<file path="src/rtl/fetch_unit.sv">
// Instruction-fetch stage: owns the PC and runs the imem request/ready handshake.
// Holds one fetched word for decode and steps the PC when that word retires.
module fetch_unit #(
    parameter logic [31:0] RESET_PC  = 32'h0000_0000,
    parameter logic [31:0] NOP_INSTR = 32'h0000_0013
) (
    input  logic        clk,
    input  logic        reset,
    output logic        imem_req,
    output logic [31:0] imem_addr,
    input  logic        imem_ready,
    input  logic [31:0] imem_rdata,
    output logic [31:0] instr,
    output logic        instr_valid,
    output logic [31:0] pc,
    output logic [31:0] pc_plus4,
    input  logic        instr_accept,
    input  logic        Branch,
    input  logic        Jump,
    input  logic        Jalr,
    input  logic [31:0] imm_ext,
    input  logic [31:0] alu_result,
    output logic        misalign_err
);

    typedef enum logic [1:0] {
        REQ  = 2'd0,
        HOLD = 2'd1,
        HALT = 2'd2
    } state_t;

    state_t      state;
    state_t      state_next;
    logic        req;
    logic [31:0] target;
    logic        capture;
    logic        take;
    logic        trap;

    assign imem_req  = req;
    assign imem_addr = pc;
    assign pc_plus4  = pc + 32'd4;

    // Next-PC selection; Jalr outranks Branch/Jump, bit 0 of the jalr target is dropped
    always_comb begin
        target = pc_plus4;
        if (Jalr) begin
            target = {alu_result[31:1], 1'b0};
        end else if (Branch || Jump) begin
            target = pc + imm_ext;
        end
    end

    // Next-state and transition strobes for the fetch FSM
    always_comb begin
        state_next = state;
        capture    = 1'b0;
        take       = 1'b0;
        trap       = 1'b0;
        case (state)
            REQ: begin
                if (req && imem_ready) begin
                    state_next = HOLD;
                    capture    = 1'b1;
                end
            end
            HOLD: begin
                if (instr_accept && instr_valid) begin
                    if (target[1:0] == 2'b00) begin
                        state_next = REQ;
                        take       = 1'b1;
                    end else begin
                        state_next = HALT;
                        trap       = 1'b1;
                    end
                end
            end
            HALT: begin
                state_next = HALT;
            end
            default: begin
                state_next = REQ;
            end
        endcase
    end

    // State, PC and held-instruction registers; request is registered off the next state
    always_ff @(posedge clk) begin
        if (reset) begin
            state        <= REQ;
            req          <= 1'b0;
            pc           <= RESET_PC;
            instr        <= NOP_INSTR;
            instr_valid  <= 1'b0;
            misalign_err <= 1'b0;
        end else begin
            state <= state_next;
            req   <= (state_next == REQ);
            if (capture) begin
                instr       <= imem_rdata;
                instr_valid <= 1'b1;
            end
            if (take) begin
                pc          <= target;
                instr       <= NOP_INSTR;
                instr_valid <= 1'b0;
            end
            if (trap) begin
                misalign_err <= 1'b1;
                instr        <= NOP_INSTR;
                instr_valid  <= 1'b0;
            end
        end
    end

endmodule

</file>
<file path="config.mk">
export PLATFORM = asap7
export DESIGN_NAME = fetch_unit
export DESIGN_NICKNAME = d
export VERILOG_FILES = /design/src/rtl/fetch_unit.sv
export SDC_FILE = /design/constraint.sdc
export NUM_CORES = 1
export LEC_CHECK = 0
export BUFFER_PORTS_ARGS = -buffer_cell BUFx2_ASAP7_75t_R
export CORE_MARGIN = 3
export CORE_UTILIZATION = 40
export CORNER = WC
export DETAILED_ROUTE_END_ITERATION = 16
export GPL_TIMING_DRIVEN = 0
export PLACE_DENSITY_LB_ADDON = 0.3
export SKIP_LAST_GASP = 1
export SLEW_MARGIN = 20
export SYNTH_ARGS = -nofsm -noshare
export SYNTH_HDL_FRONTEND = slang
export SYNTH_SLANG_ARGS = --single-unit
</file>
<file path="constraint.sdc">
# times in ps, capacitances in fF
create_clock -name clk -period 762 [get_ports clk]
set_clock_uncertainty 15 [all_clocks]
set_input_delay 114.3 -clock clk [delete_from_list [all_inputs] [get_ports clk]]
set_output_delay 114.3 -clock clk [all_outputs]
set_load 0.5 [all_outputs]
</file>
==> results.toml, run 1 <==
[clocking]
path_clk_slew_ps = 38
clk_latency_ps = 95
cts_made_buffers = 9
cts.sinks = 69
cts_buffer_depth = 2
htree_levels = 3
root_buffer = "BUFx4"
cts_tree = "built"

[grt]
grt_usage = 0.0844
grt_pass1_wl_mm = 4.96
grt_pass1_vias = 8235
grt_max_degree = 14
use_m2 = 0.173
use_m4 = 0.0588
grt_overflow_total = 0
busiest_layer = "M2"
m3_usage = 0.147

[worst_hold_path]
holdPathEnd = "instr[4]$_SDFFE_PP1P_"
hold_path_depth = 4
min_from = "imem_rdata[4]"
hold_path_class = "in -> reg"

[synth]
synth_warnings = 1
synth_top_area_frac = 0.202
synth_cells = 891
synth_simple_gate_area_frac = 0.257
synth_comb_area_leader = "compound AO/OA/AOI/OAI gates"
synth_nets = 995
synth_ff_type = "DFFHQNx1"
syn_area_um2 = 99.7
yosysSeqAreaShare = 0.202
synth_area_leader_cell = "DFFHQNx1"
async_flop_share = 0
yosysMostFrequentCell = "BUFx2"
synth_fa_ha_area_frac = 0.0231
synth_area_leaders = "DFFHQNx1, XNOR2x2, BUFx2"
synth_cell_type_count = 37
yosys-top-cells-count = "BUFx2, INVx1, AND2x2, AO21x1, DFFHQNx1"
synth_compound_area_frac = 0.266
synth_xor_xnor_area_share = 0.124
synth-seq-cells = 69
synth_area_per_cell_um2 = 0.112

[power_and_ir_drop]
p_leak_nw = 1860
ir_worst_vdd_mv = 1.17
powerDensity_mw_per_mm2 = 1750

[worst_setup_path]
start_kind = "flop"
cp.arrival_ps = 705
cp.buffers_inverters = 1
crit_slowest_cell = "DFFHQNx1"
rr_startpoint = "imem_addr[5]$_SDFFE_PP0P_"
critPathRequiredTime_ps = 633
path_class = "reg -> out"
reg2regPathDepth = 14
r2r_setup_slack_ps = -2
path_cells = "OR5x1 > OR3x1 > OR4x1 > OR3x2 > OR3x1 > OR4x1 > OR2x2 > XNOR2x2 > BUFx3"
path_max_fanout = 4
critPathCaptureType = "output pin"
r2r-end = "imem_addr[26]$_SDFFE_PP0P_"
cp_slowest_stage_delay_ps = 100
path_delay_family = "simple AND/OR/NAND/NOR gates"

[timing]
fin_crit_ps = 835
final_hold_viol_count = 0
setup_viol = 7
relSlewSlack = 0.652
finalWorstSetupSlack_ps = -72.5
slew_viol_final = 0
max_freq_mhz = 1200
finalCritPeriodShare = 1.10
worst_slew_pin_slew_ps = 111
whs_ps = 50.7
rsz0062_at_grt = "true"

[drt]
wl_per_cell_um = 2.76
drt-total-wl_mm = 3.50
drc = 0
vias = 9115
ant_nets = 0
vias_per_cell = 7.19
first_pass_iters = 4
drt_iter0_drc = 170

[outcome]
status = "complete, but fails checks"
violations = "negative setup slack"

[final_layout]
finish.utilization = 0.508
diodes = 0
drive_above_1_share = 0.583
multiInputGateArea_um2 = 66.8
regArea_um2 = 20.1
fillers = 1431
syn_to_final_growth_pct = 23.2
final_nets = 1253

[place]
portBuffers = 230
gp_congestion = 0.583
dp_hpwl_mm = 2.93

[die]
core_um2 = 242
fp.dieW_um = 21.8
die_y_um = 21.8
rows = 57
initial_core_util = 0.412
io_pins = 234
dieArea_um2 = 475

[job]
drv_cap = 0
metrics by stage:
step / cell area [µm²] / setup WS, ps / total power (W) / std cells / setup TNS (ps)
floorplan: 99.7 / -17.1 / 0.000138 / 891 / -17.1
detailed placement: 120 / -94.0 / 0.000158 / 1235 / -219
global placement: 120 / -92.9 / 0.000157 / 1235 / -208
finish: 123 / -72.5 / 0.000215 / 1268 / -273
global route: 123 / -87.4 / 0.000222 / 1268 / -382
CTS: 123 / -102 / 0.000216 / 1263 / -462
layer usage:
layer  vias to the layer above  routed length [µm]
M1                        3489                   -
M2                        4793                1200
M3                         675                1440
M4                         154                 607
M5                           4                 256
M6                           0                   0
M7                           -                   0
worst register-to-register path, stage by stage, from the launching register on:
cell	delay (ps)
DFFHQNx1	100
OR5x1	90
OR3x1	60
OR4x1	71
OR3x2	63
BUFx2	34
BUFx6f	28
NOR2x1	17
XNOR2x2	57
BUFx2	30
BUFx2	29
AO33x2	62
AOI211x1	22
AO32x1	39
BUFx2	27
cell type report:
class                           count  share of cell area
Timing Repair Buffer              250               0.149
Clock buffer                       11              0.0101
Buffer                            116              0.0689
Multi-Input combinational cell    610               0.544
Inverter                           93              0.0331
Tap cell                          114              0.0270
Clock inverter                      5             0.00415
Sequential cell                    69               0.164
power by group:
part	internal [W]	total, W	switching [W]	leakage, nW
clock network	0.0000262	0.0000610	0.0000347	29.8
registers	0.0000899	0.0000928	0.00000268	182
logic	0.0000320	0.0000615	0.0000278	1650
total	0.000148	0.000215	0.0000653	1860
registers in the layout, summed over array words and instances (netlist names):
register and cells:
state 2, imem_addr 32, imem_req 1, misalign_err 1, instr_valid 1, instr 32
timing repair:
| action | in CTS | in global routing |
|---|---|---|
| gates resized for setup | 8 | 1 |
| setup buffers | 12 | 8 |
| gates cloned | 0 | 0 |
| hold buffers | 0 | 0 |
| setup endpoints to repair | 11 | 11 |
| pin swaps | 8 | 7 |
layout by cell type (no fill, tap or decap), types with 4 or more instances in the layout:
| cell type | netlist | layout |
|---|---|---|
| AND2x2 | 79 | 79 |
| AND3x1 | 28 | 28 |
| AND4x1 | 15 | 15 |
| AO21x1 | 77 | 77 |
| AO221x1 | 9 | 9 |
| AO22x1 | 4 | 4 |
| AO32x1 | 10 | 10 |
| AOI211x1 | 8 | 8 |
| AOI21x1 | 11 | 11 |
| BUFx2 | 117 | 362 |
| BUFx4 | 0 | 9 |
| DFFHQNx1 | 69 | 69 |
| INVx1 | 93 | 93 |
| MAJx2 | 16 | 16 |
| NAND2x1 | 61 | 61 |
| NAND3x1 | 4 | 4 |
| NOR2x1 | 24 | 24 |
| OA211x2 | 64 | 64 |
| OA21x2 | 18 | 18 |
| OAI21x1 | 15 | 15 |
| OR2x2 | 28 | 28 |
| OR3x1 | 32 | 31 |
| OR4x1 | 9 | 9 |
| OR5x1 | 4 | 4 |
| XNOR2x2 | 66 | 66 |
| XOR2x2 | 10 | 10 |
worst max-delay path by stage:
stage,startpoint,endpoint,slack [ps],depth (start not counted)
2_1_floorplan,imem_addr[2]$_SDFFE_PP0P_,pc_plus4[31],-17,10
3_3_place_gp,imem_addr[2]$_SDFFE_PP0P_,pc_plus4[31],-93,11
3_5_place_dp,imem_addr[2]$_SDFFE_PP0P_,pc_plus4[31],-94,11
4_1_cts,imem_addr[2]$_SDFFE_PP0P_,pc_plus4[31],-102,11
5_1_grt,imem_addr[5]$_SDFFE_PP0P_,pc_plus4[31],-87,9
6_report,imem_addr[5]$_SDFFE_PP0P_,pc_plus4[31],-73,9
cell families (layout without fill, tap and decap cells):
family	Yosys count	in the layout
DFF	69	69
AOI/OAI and AO/OA	232	232
buffers and inverters	212	475
and+or+nand+nor	284	284
xor gates and xnor gates	77	77
adders and majority gates	17	17
No activity file was read; power rests on OpenSTA's default activity.
==> run 2, diff against run 1 <==
--- a/config.mk
+++ b/config.mk
@@ -12,6 +12,7 @@
 export DETAILED_ROUTE_END_ITERATION = 16
 export GPL_TIMING_DRIVEN = 0
 export PLACE_DENSITY_LB_ADDON = 0.3
+export SETUP_SLACK_MARGIN = 30.0
 export SKIP_LAST_GASP = 1
 export SLEW_MARGIN = 20
 export SYNTH_ARGS = -nofsm -noshare
==> run 2 against run 1 <==
  * The flow still finishes with violations (negative setup slack)
  * Combinational power hardly changed
  * Sequential power about the same
  * Clock power shrank 4.1%
  * Register-to-register slack improved by 6 ps
  * Via count is 0.74% lower
  * Die area unchanged
  * Maximum frequency decreased by 1.7%
  * Worst setup slack got worse by 15 ps
  * Critical endpoint unchanged
==> results.toml, run 2 (synthesis results as in run 1) <==
[timing]
final_hold_viol_count = 0
finalWorstSetupSlack_ps = -87.3
relSlewSlack = 0.643
tns_ps = -367
worst_slew_pin_slew_ps = 114
fin_crit_ps = 849
finalCritPeriodShare = 1.11
rsz0062_at_grt = "true"
max_freq_mhz = 1180
slew_viol_final = 0
setup_viol = 6

[drt]
first_pass_iters = 4
vias = 9048
vias_per_cell = 7.14
drt_iter0_drc = 195
ant_nets = 0
wl_per_cell_um = 2.73
drc = 0
drt-total-wl_mm = 3.46

[power_and_ir_drop]
ir_worst_vdd_mv = 1.33
p_leak_nw = 1860
powerDensity_mw_per_mm2 = 1730

[final_layout]
final_common_cell = "BUFx2"
syn_to_final_growth_pct = 23.4
fillers = 1445
regArea_um2 = 20.1
diodes = 0
finish.instance_area_um2 = 123
drive_above_1_share = 0.584
stdcell_count = 1267
multiInputGateArea_um2 = 66.8
mostFrequentLayoutCells = "BUFx2, INVx1, AND2x2"
final_nets = 1252

[job]
drv_cap = 0

[place]
portBuffers = 230
gp_congestion = 0.578
dpl.cell_count = 1235
dp_hpwl_mm = 2.90
place_area_um2 = 120
dp_slack_ps = -92.7

[worst_setup_path]
crit_slowest_cell = "DFFHQNx1"
cp.buffers_inverters = 2
critPathRequiredTime_ps = 633
cp_slowest_stage_delay_ps = 106
path_class = "reg -> out"
start_kind = "flop"
path_delay_family = "simple AND/OR/NAND/NOR gates"
path_cells = "OR5x1 > OR3x1 > BUFx6f > OR4x1 > OR3x2 > OR3x1 > OR4x1 > OR2x2 > XNOR2x2 > BUFx3"
critPathCaptureType = "output pin"
path_max_fanout = 4
cp.arrival_ps = 720

[clocking]
cts.sinks = 69
cts_made_buffers = 9
cts_buffer_depth = 2
cts_tree = "built"
clk_latency_ps = 95
htree_levels = 3
root_buffer = "BUFx4"
path_clk_slew_ps = 41

[grt]
grt_pass1_vias = 8240
grt_usage = 0.0837
grt_pass1_wl_mm = 4.94
grt_max_degree = 15
grt_overflow_total = 0

[die]
die_y_um = 21.8
initial_core_util = 0.412
fp.dieW_um = 21.8
core_um2 = 242
rows = 57
dieArea_um2 = 475
io_pins = 234

[outcome]
status = "complete, but fails checks"
violations = "negative setup slack"

[worst_hold_path]
hold_path_class = "in -> reg"
run 2: cell count changes in the layout (fill, tap and decap cells not counted), sizes merged:
cell     change
CKINVDC      +1
BUF          -3
INV          +1
run 2: routing by layer:
layer,GRT usage,vias to the layer above,wire (µm)
M1,-,3487,-
M2,0.175,4820,1240
M3,0.145,586,1410
M4,0.0543,149,532
M5,0.0397,6,271
M6,0,0,0
M7,0,-,0
run 2: worst paths after layout:
path	from	end	slack (ps)	cells past startpoint
setup / recovery	imem_addr[6]$_SDFFE_PP0P_	pc_plus4[31]	-87	10
hold / removal	imem_rdata[1]	instr[1]$_SDFFE_PP1P_	50	4
setup reg to reg	imem_addr[6]$_SDFFE_PP0P_	imem_addr[29]$_SDFFE_PP0P_	4	14
hold reg to reg	misalign_err$_SDFFE_PP0P_	misalign_err$_SDFFE_PP0P_	65	1
run 2: repair_timing:
item,4_1_cts,5_1_grt
setup buffers,10,6
resized for setup,5,4
pin swaps,8,5
hold buffers,0,0
endpoints found under the setup margin,15,23
run 2: worst reg2reg max path: cells and delay by family, from the launching register on:
family / cells / stage delay, ps
simple gates: 6 / 367
buf+inv: 4 / 129
compound gates: 3 / 107
flops: 1 / 106
xor+xnor: 1 / 35
run 2: cell type report:
cell class	instances	share of cell area
multi-input cells	610	0.543
flip-flops and latches	69	0.164
repair buffers	246	0.146
plain buffers	119	0.0723
inverters	93	0.0332
well taps	114	0.0270
clock buffers	9	0.00747
clock inverters	7	0.00747
run 2: where the power goes:
part	switching (W)	internal, W	total [W]
Combinational	0.0000278	0.0000320	0.0000615
Sequential	0.00000270	0.0000899	0.0000927
Clock	0.0000370	0.0000215	0.0000585
Total	0.0000675	0.000143	0.000213
run 2: stage by stage:
stage / hold slack [ps] / total power (W) / util
after global routing: 42.6 / 0.000219 / 0.509
after detailed placement: 64.4 / 0.000158 / 0.495
after global placement: 64.2 / 0.000157 / 0.495
final: 49.7 / 0.000213 / 0.509
after CTS: 45.2 / 0.000214 / 0.506
after floorplan: 61.5 / 0.000138 / -
